This run uses the IHP SG13G2 PDK with a modified .lib file. The gates' delay, capacitance and power values were changed, so the results differ from those of the original IHP SG13G2. The other PDK files (.lef, .gds, wire RC) are unchanged.

--- src/rtl/clashup_core_p.sv ---
// clashup_core_p: parametrised multi-cycle ClashUp execution core.
// Fetches opcodes and operands from an asynchronously read program memory, executes
// register arithmetic, jumps and OUT transfers over a valid/ready channel, and
// reports HALT and illegal opcodes. Define CLASHUP_MUL_EN to make opcode 0x08 (MUL) legal.
module clashup_core_p #(
  parameter int DW    = 8,
  parameter int NREG  = 8,
  parameter int DEPTH = 256
) (
  input  logic                     clk,
  input  logic                     rst,
  input  logic                     prog_we,
  input  logic [$clog2(DEPTH)-1:0] prog_addr,
  input  logic [DW-1:0]            prog_wdata,
  input  logic                     run,
  output logic [DW-1:0]            out_data,
  output logic                     out_valid,
  input  logic                     out_ready,
  output logic                     halted,
  output logic                     err,
  output logic [$clog2(DEPTH)-1:0] pc_o
);
  localparam int AW = $clog2(DEPTH);
  localparam int RW = $clog2(NREG);

  localparam logic [DW-1:0] OP_NOP  = DW'(0);
  localparam logic [DW-1:0] OP_SET  = DW'(1);
  localparam logic [DW-1:0] OP_ADD  = DW'(2);
  localparam logic [DW-1:0] OP_OUT  = DW'(3);
  localparam logic [DW-1:0] OP_SUB  = DW'(4);
  localparam logic [DW-1:0] OP_JMP  = DW'(5);
  localparam logic [DW-1:0] OP_JZ   = DW'(6);
  localparam logic [DW-1:0] OP_HALT = DW'(7);
`ifdef CLASHUP_MUL_EN
  localparam logic [DW-1:0] OP_MUL  = DW'(8);
`endif

  typedef enum logic [2:0] {
    S_IDLE, S_FETCH, S_OP1, S_OP2, S_EXEC, S_OUTW, S_HALT
  } state_t;

  state_t        state;
  state_t        state_nxt;
  logic [DW-1:0] mem  [DEPTH];
  logic [DW-1:0] regs [NREG];
  logic [AW-1:0] pc;
  logic [DW-1:0] ir;
  logic [DW-1:0] a;
  logic [DW-1:0] b;
  logic [DW-1:0] mem_rd;
  logic [RW-1:0] ra;
  logic [RW-1:0] rb;
  logic          loadable;

  // Number of operand words that follow an opcode; illegal opcodes have none.
  function automatic logic [1:0] op_count(input logic [DW-1:0] op);
    logic [1:0] n;
    case (op)
      OP_SET, OP_ADD, OP_SUB, OP_JZ: n = 2'd2;
      OP_OUT, OP_JMP:                n = 2'd1;
`ifdef CLASHUP_MUL_EN
      OP_MUL:                        n = 2'd2;
`endif
      default:                       n = 2'd0;
    endcase
    return n;
  endfunction

  function automatic logic is_legal(input logic [DW-1:0] op);
    logic ok;
    ok = (op <= OP_HALT);
`ifdef CLASHUP_MUL_EN
    ok = ok || (op == OP_MUL);
`endif
    return ok;
  endfunction

  // Register arithmetic wraps modulo 2^DW; MUL keeps the low DW bits of the product.
  function automatic logic [DW-1:0] alu_wrap(input logic [DW-1:0] op,
                                             input logic [DW-1:0] x,
                                             input logic [DW-1:0] y);
    logic [DW-1:0] r;
    case (op)
      OP_SUB:  r = x - y;
`ifdef CLASHUP_MUL_EN
      OP_MUL:  r = x * y;
`endif
      default: r = x + y;
    endcase
    return r;
  endfunction

  assign mem_rd    = mem[pc];
  assign ra        = a[RW-1:0];
  assign rb        = b[RW-1:0];
  assign loadable  = (state == S_IDLE) || (state == S_HALT);
  assign out_valid = (state == S_OUTW);
  assign halted    = (state == S_HALT);
  assign pc_o      = pc;

  // Program memory: host writes only while the core is idle or halted; never reset.
  always_ff @(posedge clk) begin
    if (prog_we && loadable) mem[prog_addr] <= prog_wdata;
  end

  // State register.
  always_ff @(posedge clk or posedge rst) begin
    if (rst) state <= S_IDLE;
    else     state <= state_nxt;
  end

  // Next-state decode: one state per cycle, operand states skipped when unused.
  always_comb begin
    state_nxt = state;
    case (state)
      S_IDLE, S_HALT: if (run) state_nxt = S_FETCH;
      S_FETCH:        state_nxt = (op_count(mem_rd) != 2'd0) ? S_OP1 : S_EXEC;
      S_OP1:          state_nxt = (op_count(ir) == 2'd2) ? S_OP2 : S_EXEC;
      S_OP2:          state_nxt = S_EXEC;
      S_EXEC: begin
        if (!is_legal(ir) || ir == OP_HALT) state_nxt = S_HALT;
        else if (ir == OP_OUT)              state_nxt = S_OUTW;
        else                                state_nxt = S_FETCH;
      end
      S_OUTW:         if (out_ready) state_nxt = S_FETCH;
      default:        state_nxt = S_IDLE;
    endcase
  end

  // Datapath: pc, instruction/operand latches, register file, OUT value and sticky error.
  always_ff @(posedge clk or posedge rst) begin
    if (rst) begin
      pc       <= '0;
      ir       <= '0;
      a        <= '0;
      b        <= '0;
      out_data <= '0;
      err      <= 1'b0;
      for (int i = 0; i < NREG; i++) regs[i] <= '0;
    end else begin
      case (state)
        S_IDLE, S_HALT: begin
          if (run) begin
            pc  <= '0;
            err <= 1'b0;
          end
        end
        S_FETCH: begin
          ir <= mem_rd;
          pc <= pc + 1'b1;
        end
        S_OP1: begin
          a  <= mem_rd;
          pc <= pc + 1'b1;
        end
        S_OP2: begin
          b  <= mem_rd;
          pc <= pc + 1'b1;
        end
        S_EXEC: begin
          case (ir)
            OP_NOP, OP_HALT: ;
            OP_SET:          regs[ra] <= b;
            OP_ADD, OP_SUB:  regs[ra] <= alu_wrap(ir, regs[ra], regs[rb]);
`ifdef CLASHUP_MUL_EN
            OP_MUL:          regs[ra] <= alu_wrap(ir, regs[ra], regs[rb]);
`endif
            OP_OUT:          out_data <= regs[ra];
            OP_JMP:          pc <= a[AW-1:0];
            OP_JZ:           if (regs[ra] == '0) pc <= b[AW-1:0];
            default:         err <= 1'b1;
          endcase
        end
        default: ;
      endcase
    end
  end

endmodule

--- config.mk ---
export PLATFORM = ihp-sg13g2
export DESIGN_NAME = clashup_core_p
export DESIGN_NICKNAME = d
export VERILOG_FILES = /design/src/rtl/clashup_core_p.sv
export SDC_FILE = /design/constraint.sdc
export NUM_CORES = 2
export LEC_CHECK = 0
export CAP_MARGIN = 20
export CORE_MARGIN = 20
export CORE_UTILIZATION = 30
export CTS_CLUSTER_SIZE = 4
export DETAILED_ROUTE_END_ITERATION = 8
export DONT_BUFFER_PORTS = 1
export LIB_FILES = /design/modified/sg13g2_stdcell_typ_1p20V_25C.lib
export PLACE_DENSITY = 0.44
export SLEW_MARGIN = 20
export SYNTH_ARGS = -nofsm -noshare
export SYNTH_HDL_FRONTEND = slang
export SYNTH_SLANG_ARGS = --single-unit
--- constraint.sdc ---
create_clock -name clk -period 5.4 [get_ports clk]
set_clock_uncertainty 0.2 [all_clocks]
set_input_delay 1.35 -clock clk [delete_from_list [all_inputs] [get_ports clk]]
set_output_delay 1.35 -clock clk [all_outputs]
set_load 0.005 [all_outputs]
--- ihp-sg13g2_excerpts/config.mk ---
# Excerpt of ihp-sg13g2/config.mk
# The design's config.mk overrides what is set with ?=.
export DONT_USE_CELLS += \
sg13g2_lgcp_1 \
sg13g2_sighold \
sg13g2_slgcp_1 \
sg13g2_dfrbp_2
export IO_PLACER_V ?= Metal2
export IO_PLACER_H ?= Metal3
export CORE_MARGIN ?= 17.5
export PLACE_DENSITY ?= 0.65
export MIN_ROUTING_LAYER    ?= Metal2
export MAX_ROUTING_LAYER    ?= Metal5
--- ihp-sg13g2_excerpts/tech.lef ---
# Excerpt of ihp-sg13g2/lef/sg13g2_tech.lef
LAYER Metal1
  TYPE ROUTING ;
  DIRECTION HORIZONTAL ;
  PITCH 0.42 ;
  WIDTH 0.16 ;
END Metal1
LAYER Metal2
  TYPE ROUTING ;
  DIRECTION VERTICAL ;
  PITCH 0.48 ;
  WIDTH 0.20 ;
END Metal2
LAYER Metal3
  TYPE ROUTING ;
  DIRECTION HORIZONTAL ;
  PITCH 0.42 ;
  WIDTH 0.20 ;
END Metal3
LAYER Metal4
  TYPE ROUTING ;
  DIRECTION VERTICAL ;
  PITCH 0.48 ;
  WIDTH 0.20 ;
END Metal4
LAYER Metal5
  TYPE ROUTING ;
  DIRECTION HORIZONTAL ;
  PITCH 0.42 ;
  WIDTH 0.20 ;
END Metal5
# Excerpt of ihp-sg13g2/lef/sg13g2_stdcell.lef
SITE CoreSite
  CLASS CORE ;
  SIZE 0.48 BY 3.78 ;
END CoreSite
--- ihp-sg13g2_excerpts/setRC.tcl ---
# Excerpt of ihp-sg13g2/setRC.tcl
# kohm/um and pF/um, for estimates until the routed wires are extracted.
set_layer_rc -layer Metal2 -resistance 2.53519E-03 -capacitance 1.69121E-04
set_layer_rc -layer Metal3 -resistance 1.54329E-03 -capacitance 1.82832E-04
set_layer_rc -layer Metal4 -resistance 6.31424E-04 -capacitance 1.66454E-04
set_layer_rc -layer Metal5 -resistance 6.84051E-04 -capacitance 8.57431E-05
set_wire_rc -signal -resistance 2.07259E-03 -capacitance 1.73072E-04
set_wire_rc -clock -resistance 2.48603E-03 -capacitance 1.44812E-04
--- ihp-sg13g2_excerpts/modified/cells.lib ---
/* modified .lib (not the original values) */
/* An excerpt, not the whole library; the values are the modified ones that the flow read. It holds,
   for a selection of cell families, the type with the most total area after synthesis. It also
   covers part of the worst setup path after synthesis. Delay tables are given for some arcs of that
   path, cut to the rows and columns near its slews and loads. Where several tables fit an arc's
   edges, the slowest sets its delay; tables that set no delay on this path are left out. The other
   tables are samples, cut to their first index points. Everything else is left out. */
/* /design/modified/sg13g2_stdcell_typ_1p20V_25C.lib (modified) */
library (sg13g2_stdcell_typ_1p20V_25C) {
  delay_model : table_lookup;
  capacitive_load_unit (1,pf);
  leakage_power_unit : "1pW";
  time_unit : "1ns";
  voltage_unit : "1V";
  nom_voltage : 1.2;
  power_lut_template (POWER_7x7ds1) {
    variable_1 : input_transition_time;
    variable_2 : total_output_net_capacitance;
  }
  lu_table_template (TIMING_DELAY_7x7ds1) {
    variable_1 : input_net_transition;
    variable_2 : total_output_net_capacitance;
  }
  power_lut_template (passive_POWER_7x1ds1) {
    variable_1 : input_transition_time;
  }
  cell (sg13g2_a21o_1) {
    area : 12.7008;
    pin (X) {
      direction : "output";
      function : "((A1*A2)+B1)";
      timing () {
        related_pin : "A2";
        timing_sense : positive_unate;
        timing_type : combinational;
        when : "!B1";
        cell_rise (TIMING_DELAY_7x7ds1) {
          index_1 ("0.0186, 0.0966");
          index_2 ("0.001, 0.0234");
          values ( \
            "0.111792, 0.204967", \
            "0.155643, 0.249377" \
          );
        }
      }
    }
    pin (A1) {
      direction : "input";
      capacitance : 0.00250017;
    }
    pin (A2) {
      direction : "input";
      capacitance : 0.00258275;
    }
    pin (B1) {
      direction : "input";
      capacitance : 0.0024211;
    }
  }
  cell (sg13g2_a22oi_1) {
    area : 10.8486;
    cell_leakage_power : 62.4893;
    pin (Y) {
      direction : "output";
      function : "!((A1*A2)+(B1*B2))";
    }
    pin (A1) {
      direction : "input";
      capacitance : 0.00285532;
    }
    pin (A2) {
      direction : "input";
      capacitance : 0.00284803;
    }
    pin (B1) {
      direction : "input";
      capacitance : 0.00279484;
    }
    pin (B2) {
      direction : "input";
      capacitance : 0.00277416;
    }
  }
  cell (sg13g2_and2_1) {
    area : 9.072;
    cell_leakage_power : 49.5396;
    pin (X) {
      direction : "output";
      function : "(A*B)";
    }
    pin (A) {
      direction : "input";
      capacitance : 0.00223745;
    }
    pin (B) {
      direction : "input";
      capacitance : 0.00223179;
    }
  }
  cell (sg13g2_and4_1) {
    area : 14.5152;
    pin (X) {
      direction : "output";
      function : "(A*B*C*D)";
      timing () {
        related_pin : "B";
        timing_sense : positive_unate;
        timing_type : combinational;
        cell_rise (TIMING_DELAY_7x7ds1) {
          index_1 ("0.0966, 0.174, 0.3294");
          index_2 ("0.001, 0.0234");
          values ( \
            "0.221435, 0.339168", \
            "0.25459, 0.374383", \
            "0.306093, 0.430047" \
          );
        }
      }
    }
    pin (A) {
      direction : "input";
      capacitance : 0.0020854;
    }
    pin (B) {
      direction : "input";
      capacitance : 0.0021963;
    }
    pin (C) {
      direction : "input";
      capacitance : 0.00219225;
    }
    pin (D) {
      direction : "input";
      capacitance : 0.00219925;
    }
  }
  cell (sg13g2_buf_1) {
    area : 7.2576;
    cell_leakage_power : 50.7458;
    pin (X) {
      direction : "output";
      function : "A";
      internal_power () {
        related_pin : "A";
        rise_power (POWER_7x7ds1) {
          index_1 ("0.0186, 0.0966");
          index_2 ("0.001, 0.0234");
          values ( \
            "0.00462868, 0.00496078", \
            "0.00440887, 0.00468108" \
          );
        }
      }
    }
    pin (A) {
      direction : "input";
      capacitance : 0.00201442;
    }
  }
  cell (sg13g2_buf_8) {
    area : 23.5872;
    pin (X) {
      direction : "output";
      function : "A";
      timing () {
        related_pin : "A";
        timing_sense : positive_unate;
        timing_type : combinational;
        cell_rise (TIMING_DELAY_7x7ds1) {
          index_1 ("0.0186, 0.0966, 0.174");
          index_2 ("0.001, 0.1872, 0.312");
          values ( \
            "0.069838, 0.160889, 0.215723", \
            "0.117098, 0.209619, 0.264266", \
            "0.147845, 0.24282, 0.29735" \
          );
        }
      }
    }
    pin (A) {
      direction : "input";
      capacitance : 0.00762354;
    }
  }
  cell (sg13g2_dfrbpq_1) {
    area : 48.9888;
    cell_leakage_power : 357.361;
    pin (Q) {
      direction : "output";
      function : "IQ";
      timing () {
        related_pin : "CLK";
        timing_sense : non_unate;
        timing_type : rising_edge;
        cell_rise (TIMING_DELAY_7x7ds1) {
          index_1 ("0.0186, 0.0966");
          index_2 ("0.001, 0.0234, 0.039");
          values ( \
            "0.161001, 0.228203, 0.272818", \
            "0.199699, 0.267493, 0.312228" \
          );
        }
      }
    }
    pin (CLK) {
      direction : "input";
      capacitance : 0.00337901;
      internal_power () {
        rise_power (passive_POWER_7x1ds1) {
          index_1 ("0.0186, 0.0966");
          values ( \
            "0.00651761, 0.00628969" \
          );
        }
      }
    }
    pin (D) {
      direction : "input";
      capacitance : 0.00173194;
    }
    pin (RESET_B) {
      direction : "input";
      capacitance : 0.00620573;
    }
    ff (IQ,IQN) {
      clear : "RESET_B'";
      clocked_on : "CLK";
      next_state : "D";
    }
  }
  cell (sg13g2_inv_1) {
    area : 5.4432;
    cell_leakage_power : 36.5419;
    pin (Y) {
      direction : "output";
      function : "!(A)";
      timing () {
        related_pin : "A";
        timing_sense : negative_unate;
        timing_type : combinational;
        cell_rise (TIMING_DELAY_7x7ds1) {
          index_1 ("0.0186, 0.0966");
          index_2 ("0.001, 0.0234");
          values ( \
            "0.0222099, 0.0916887", \
            "0.0430201, 0.137569" \
          );
        }
      }
    }
    pin (A) {
      direction : "input";
      capacitance : 0.00341227;
    }
  }
  cell (sg13g2_mux2_1) {
    area : 18.144;
    cell_leakage_power : 100.999;
    pin (X) {
      direction : "output";
      function : "(!S*A0)+(S*A1)";
      timing () {
        related_pin : "A1";
        timing_sense : positive_unate;
        timing_type : combinational;
        cell_fall (TIMING_DELAY_7x7ds1) {
          index_1 ("0.0186, 0.0966");
          index_2 ("0.001, 0.0234");
          values ( \
            "0.167799, 0.297159", \
            "0.222608, 0.353676" \
          );
        }
      }
      internal_power () {
        related_pin : "S";
        rise_power (POWER_7x7ds1) {
          index_1 ("0.0186, 0.0966, 0.174");
          index_2 ("0.001, 0.0234, 0.039");
          values ( \
            "0.00662604, 0.00690388, 0.00692396", \
            "0.00655936, 0.00682311, 0.00686574", \
            "0.00653659, 0.00674865, 0.00679362" \
          );
        }
      }
    }
    pin (A0) {
      direction : "input";
      capacitance : 0.00236347;
    }
    pin (A1) {
      direction : "input";
      capacitance : 0.00245192;
    }
    pin (S) {
      direction : "input";
      capacitance : 0.00429276;
    }
  }
  cell (sg13g2_nand2_1) {
    area : 7.2576;
    cell_leakage_power : 30.8733;
    pin (Y) {
      direction : "output";
      function : "!(A*B)";
      timing () {
        related_pin : "A";
        timing_sense : negative_unate;
        timing_type : combinational;
        cell_rise (TIMING_DELAY_7x7ds1) {
          index_1 ("0.0186, 0.0966, 0.174");
          index_2 ("0.001, 0.0234, 0.039");
          values ( \
            "0.0345314, 0.132028, 0.197746", \
            "0.0664325, 0.19686, 0.264922", \
            "0.0823525, 0.248228, 0.32442" \
          );
        }
      }
    }
    pin (A) {
      direction : "input";
      capacitance : 0.0031168;
    }
    pin (B) {
      direction : "input";
      capacitance : 0.00321637;
    }
  }
  cell (sg13g2_nor2_1) {
    area : 7.2576;
    cell_leakage_power : 47.2664;
    pin (Y) {
      direction : "output";
      function : "!(A+B)";
    }
    pin (A) {
      direction : "input";
      capacitance : 0.00279743;
    }
    pin (B) {
      direction : "input";
      capacitance : 0.00268554;
    }
  }
  cell (sg13g2_nor4_1) {
    area : 10.8864;
    pin (Y) {
      direction : "output";
      function : "!(A+B+C+D)";
      timing () {
        related_pin : "D";
        timing_sense : negative_unate;
        timing_type : combinational;
        cell_rise (TIMING_DELAY_7x7ds1) {
          index_1 ("0.0186, 0.0966");
          index_2 ("0.001, 0.0234, 0.039");
          values ( \
            "0.076985, 0.367939, 0.566019", \
            "0.1034, 0.395453, 0.594459" \
          );
        }
      }
    }
    pin (A) {
      direction : "input";
      capacitance : 0.00274781;
    }
    pin (B) {
      direction : "input";
      capacitance : 0.00276276;
    }
    pin (C) {
      direction : "input";
      capacitance : 0.00273454;
    }
    pin (D) {
      direction : "input";
      capacitance : 0.00260598;
    }
  }
  cell (sg13g2_o21ai_1) {
    area : 9.072;
    cell_leakage_power : 86.1152;
    pin (Y) {
      direction : "output";
      function : "!((A1+A2)*B1)";
      timing () {
        related_pin : "A1";
        timing_sense : negative_unate;
        timing_type : combinational;
        cell_rise (TIMING_DELAY_7x7ds1) {
          index_1 ("0.0186, 0.0966");
          index_2 ("0.001, 0.0234");
          values ( \
            "0.106278, 0.355567", \
            "0.151604, 0.407091" \
          );
        }
      }
    }
    pin (A1) {
      direction : "input";
      capacitance : 0.00421444;
    }
    pin (A2) {
      direction : "input";
      capacitance : 0.00417575;
    }
    pin (B1) {
      direction : "input";
      capacitance : 0.00401204;
    }
  }
  cell (sg13g2_or4_1) {
    area : 14.5152;
    cell_leakage_power : 40.956;
    pin (X) {
      direction : "output";
      function : "(A+B+C+D)";
      timing () {
        related_pin : "A";
        timing_sense : positive_unate;
        timing_type : combinational;
        cell_rise (TIMING_DELAY_7x7ds1) {
          index_1 ("0.0186, 0.0966, 0.174");
          index_2 ("0.001, 0.0234, 0.039");
          values ( \
            "0.102676, 0.20853, 0.275692", \
            "0.168158, 0.273779, 0.340963", \
            "0.213406, 0.320905, 0.387845" \
          );
        }
      }
    }
    pin (A) {
      direction : "input";
      capacitance : 0.00214792;
    }
    pin (B) {
      direction : "input";
      capacitance : 0.00207263;
    }
    pin (C) {
      direction : "input";
      capacitance : 0.00204544;
    }
    pin (D) {
      direction : "input";
      capacitance : 0.0019773;
    }
  }
  cell (sg13g2_tiehi) {
    area : 7.2576;
    cell_leakage_power : 19.7425;
    pin (L_HI) {
      direction : "output";
      function : "1";
    }
  }
  cell (sg13g2_xnor2_1) {
    area : 14.5152;
    cell_leakage_power : 140.232;
    pin (Y) {
      direction : "output";
      function : "!(A^B)";
      timing () {
        related_pin : "A";
        timing_sense : non_unate;
        timing_type : combinational;
        cell_rise (TIMING_DELAY_7x7ds1) {
          index_1 ("0.0186, 0.0966");
          index_2 ("0.001, 0.0234");
          values ( \
            "0.0543961, 0.186415", \
            "0.0819378, 0.218583" \
          );
        }
      }
    }
    pin (A) {
      direction : "input";
      capacitance : 0.00483474;
    }
    pin (B) {
      direction : "input";
      capacitance : 0.00437595;
    }
  }
}
# results with the modified .lib
Use of the excerpt's cells after synthesis:

Cells by type
* dfrbpq_1: count 2156, area 105619.9 µm²
* mux2_1: count 2159, area 39172.9 µm²
* buf_1: count 413, area 2997.4 µm²
* nor2_1: count 281, area 2039.4 µm²
* buf_8: count 43, area 1014.2 µm²
* nand2_1: count 116, area 841.9 µm²
* a22oi_1: count 66, area 716.0 µm²
* o21ai_1: count 61, area 553.4 µm²
* and2_1: count 29, area 263.1 µm²
* xnor2_1: count 13, area 188.7 µm²
* or4_1: count 10, area 145.2 µm²
* inv_1: count 25, area 136.1 µm²
* a21o_1: count 7, area 88.9 µm²
* nor4_1: count 7, area 76.2 µm²
* and4_1: count 4, area 58.1 µm²
* tiehi: count 1, area 7.3 µm²
* types not in the excerpt (21): count 1333, area 32670.1 µm²
* all cells: count 6724, area 186588.6 µm²

Worst setup path after synthesis, arc by arc:

Ideal clock, no wire load.

* path type: register to register
* clock arrival at the launching flip-flop: 0.0000 ns

Arcs
* dfrbpq_1: pins CLK -> Q, transitions rise -> rise, slew at the input 0.0000 ns, fanout 2, load 0.0084 pF, cell delay 0.1740 ns, arrival at the output 0.1740 ns
* buf_4: pins A -> X, transitions rise -> rise, slew at the input 0.0471 ns, fanout 3, load 0.0232 pF, cell delay 0.1304 ns, arrival at the output 0.3045 ns
* buf_8: pins A -> X, transitions rise -> rise, slew at the input 0.0516 ns, fanout 7, load 0.0435 pF, cell delay 0.1108 ns, arrival at the output 0.4152 ns
* buf_2: pins A -> X, transitions rise -> rise, slew at the input 0.0453 ns, fanout 10, load 0.0836 pF, cell delay 0.2386 ns, arrival at the output 0.6538 ns
* mux4_1: pins S0 -> X, transitions rise -> fall, slew at the input 0.2230 ns, fanout 1, load 0.0024 pF, cell delay 0.4781 ns, arrival at the output 1.1320 ns
* mux4_1: pins A3 -> X, transitions fall -> fall, slew at the input 0.0688 ns, fanout 1, load 0.0024 pF, cell delay 0.3396 ns, arrival at the output 1.4716 ns
* mux4_1: pins A3 -> X, transitions fall -> fall, slew at the input 0.0677 ns, fanout 1, load 0.0024 pF, cell delay 0.3391 ns, arrival at the output 1.8107 ns
* mux2_1: pins A1 -> X, transitions fall -> fall, slew at the input 0.0663 ns, fanout 1, load 0.0024 pF, cell delay 0.2096 ns, arrival at the output 2.0202 ns
* mux2_1: pins A1 -> X, transitions fall -> fall, slew at the input 0.0599 ns, fanout 1, load 0.0020 pF, cell delay 0.2026 ns, arrival at the output 2.2228 ns
* buf_1: pins A -> X, transitions fall -> fall, slew at the input 0.0576 ns, fanout 4, load 0.0097 pF, cell delay 0.1135 ns, arrival at the output 2.3363 ns
* nor4_1: pins D -> Y, transitions fall -> rise, slew at the input 0.0508 ns, fanout 1, load 0.0022 pF, cell delay 0.1038 ns, arrival at the output 2.4402 ns
* and4_1: pins B -> X, transitions rise -> rise, slew at the input 0.1182 ns, fanout 2, load 0.0053 pF, cell delay 0.2536 ns, arrival at the output 2.6937 ns
* a21o_1: pins A2 -> X, transitions rise -> rise, slew at the input 0.0688 ns, fanout 1, load 0.0017 pF, cell delay 0.1430 ns, arrival at the output 2.8367 ns

* arrival: 2.8367 ns
* required time: 5.0750 ns
* path slack: 2.2383 ns

# results with the modified .lib
==> run metrics <==
total track usage slightly above 8%; hold_buf cts 0; Yosys cell types 37; DRT iter0 DRCs 2138; Area growth, synth to finish 24.9%; crit end category flop; most frequent cells in the layout 2159 x mux2_1, 2156 x dfrbpq_1, 2048 x tiehi; Crit Path Max Fanout 8; Top FF cell, synth dfrbpq_1; # IOs 40; largest net degree at the start of global routing 257; Cell Area, Synth 187000 sq um; Final nets 9323; I/O Buffers 0; worst slew pin tran 1090 ps; share of post-route cells with drive strength above 1 9.99%; DR vias 58600; Die Width approximately 830 um; routed wire length 440000 um; Max H-tree Level 7; failing checks max-fanout violations; Post-Syn Instances 6724; max-fanout violation count 10; Hold Vio Cnt, Final 0; CTS tree done; register area share after synthesis 56.6%; Leak 9.36 uW; Ys Warns 1; pwr/cell area roughly 190 nW/um^2; Relative slew margins 56.6%; post-route antenna net violation count 0; RSZ-0062 raised after global routing no; syn avg cell area around 28 sq um; wire length of the first global-routing pass 606000 um; kind of critical path reg2reg; worst skew pair latency 690 ps; Initial Util 30.3%; n_taps 0; Tightest Hold Check Type reg2reg; CP startpoint kind flop; clk slew on worst S/H paths ~30 ps; most common cell after layout, fill and taps aside mux2_1; Via density 6.28; FMAX 196 MHz; FILL cells 36000; Pins Over Slew Limit 0; vias in the first global route 65400; Routability Congestion roughly 0.47; Tmin final approximately 5000 ps; dpl hpwl 298000 um; DRC 0; Setup violations, final 0; CTS Buffer Depth 5; final core utilization 37.8%; CTS Sinks about 2200; run status finished with violations; die area 687000 sq um; WP data arrival 5420 ps; Core Region about 620000 sq um; Worst EP required 5710 ps; die height approximately 830 um; total negative slack 0 ps; initial antenna violation count 9; TritonCTS Buffers 736; # rows slightly above 200; period utilization a little over nine tenths; WHS 134 ps; first drt pass iteration count 5; routed wire length per instance 47.1 um; max cap viols 0; peak supply drop roughly 0.0032 V; root buf cell buf_16; grt total ovfl 0; Post-CTS Setup Inserts 0; Seq cells post-synth roughly 2200
[cells in the mapped netlist (53+ instances only)]
library cell,count,area (sq um)
mux2_1,2159,39200
dfrbpq_1,2156,106000
mux4_1,663,25300
buf_1,413,3000
nor2_1,281,2040
buf_2,216,1960
buf_4,182,2640
nand2_1,116,842
a22oi_1,66,716
o21ai_1,61,553
nand2b_1,60,544
a21oi_1,53,481
[through the flow]
| stage | setup slack [ps] | total power, uW | cells | area, sq um |
|---|---|---|---|---|
| 5_1_grt | 3.27 | 45400 | 9328 | 233000 |
| 4_1_cts | 126 | 44100 | 9281 | 233000 |
| 3_5_place_dp | -75.9 | 20200 | 8518 | 198000 |
| 6_report | 290 | 43900 | 9330 | 233000 |
| 3_3_place_gp | 124 | 20100 | 8476 | 198000 |
| 2_1_floorplan | 1190 | 18800 | 8771 | 201000 |
[registers in the layout, summed over array words and instances, names as in the netlist]
register and cells:
state 3, out_data 8, a 8, err 1, b 8, regs 64, ir 8, mem 2048
pc_o 8
[cells by family after synthesis]
group | share of synthesized area [%]
AO/OA/AOI/OAI | 1.14
buffers and inverters | 4.76
AND/OR/NAND/NOR | 2.81
other | 0.00389
XOR/XNOR | 0.140
multiplexers | 34.5
flip-flops | 56.6
[power by group]
group          switching, uW  internal [uW]  total [uW]
Clock                   7230          16600       23800
Sequential               327          13400       13800
Combinational           2970           3400        6380
[worst paths after layout]
kind,start,end,slack [ps],depth (start not counted)
setup reg to reg,pc_o[0],state[2],290,16
max in group asynchronous,rst,b[7],2850,5
setup / recovery,pc_o[0],state[2],290,16
min in group asynchronous,rst,regs[33],950,2
hold reg to reg,a[4],a[4],130,2
hold / removal,a[4],a[4],130,2
[routing by layer]
metal | wire length, um | up-vias | part of all wire, % | global-route usage, %
Metal5 | 910 | - | 0.21 | 0.0538
Metal4 | 3760 | 20 | 0.85 | 0.0276
Metal3 | 217000 | 510 | 49 | 14.6
Metal2 | 219000 | 27800 | 50 | 17.9
Metal1 | - | 30300 | - | -
[critical path: stages (launching register included)]
cell	delay [ps]
dfrbpq_1	580
buf_8	300
buf_8	160
buf_2	240
buf_2	300
buf_1	230
mux4_1	600
mux2_1	340
nand2_1	100
a21o_1	160
nor4_1	60
buf_1	250
a22oi_1	220
nand2_1	430
or3_1	350
and4_1	200
a221oi_1	210
[final cells by class]
class                   count  area [sq um]  share of cell area, %
flip-flops and latches   2156        106000                   45.3
multi-input cells        3685         72100                   30.9
clock buffers             763         34600                   14.8
tie cells                2048         14900                   6.38
repair buffers            650          5780                   2.48
inverters                  25           136                 0.0584
diodes                      3          16.3                0.00701
[what timing repair did]
| item | in CTS | in global routing |
|---|---|---|
| gates resized for setup | 0 | 2 |
| hold endpoints to repair | 0 | 0 |
| endpoints found under the setup margin | 0 | 2 |
Note: power is estimated with default switching activity, not from simulation.
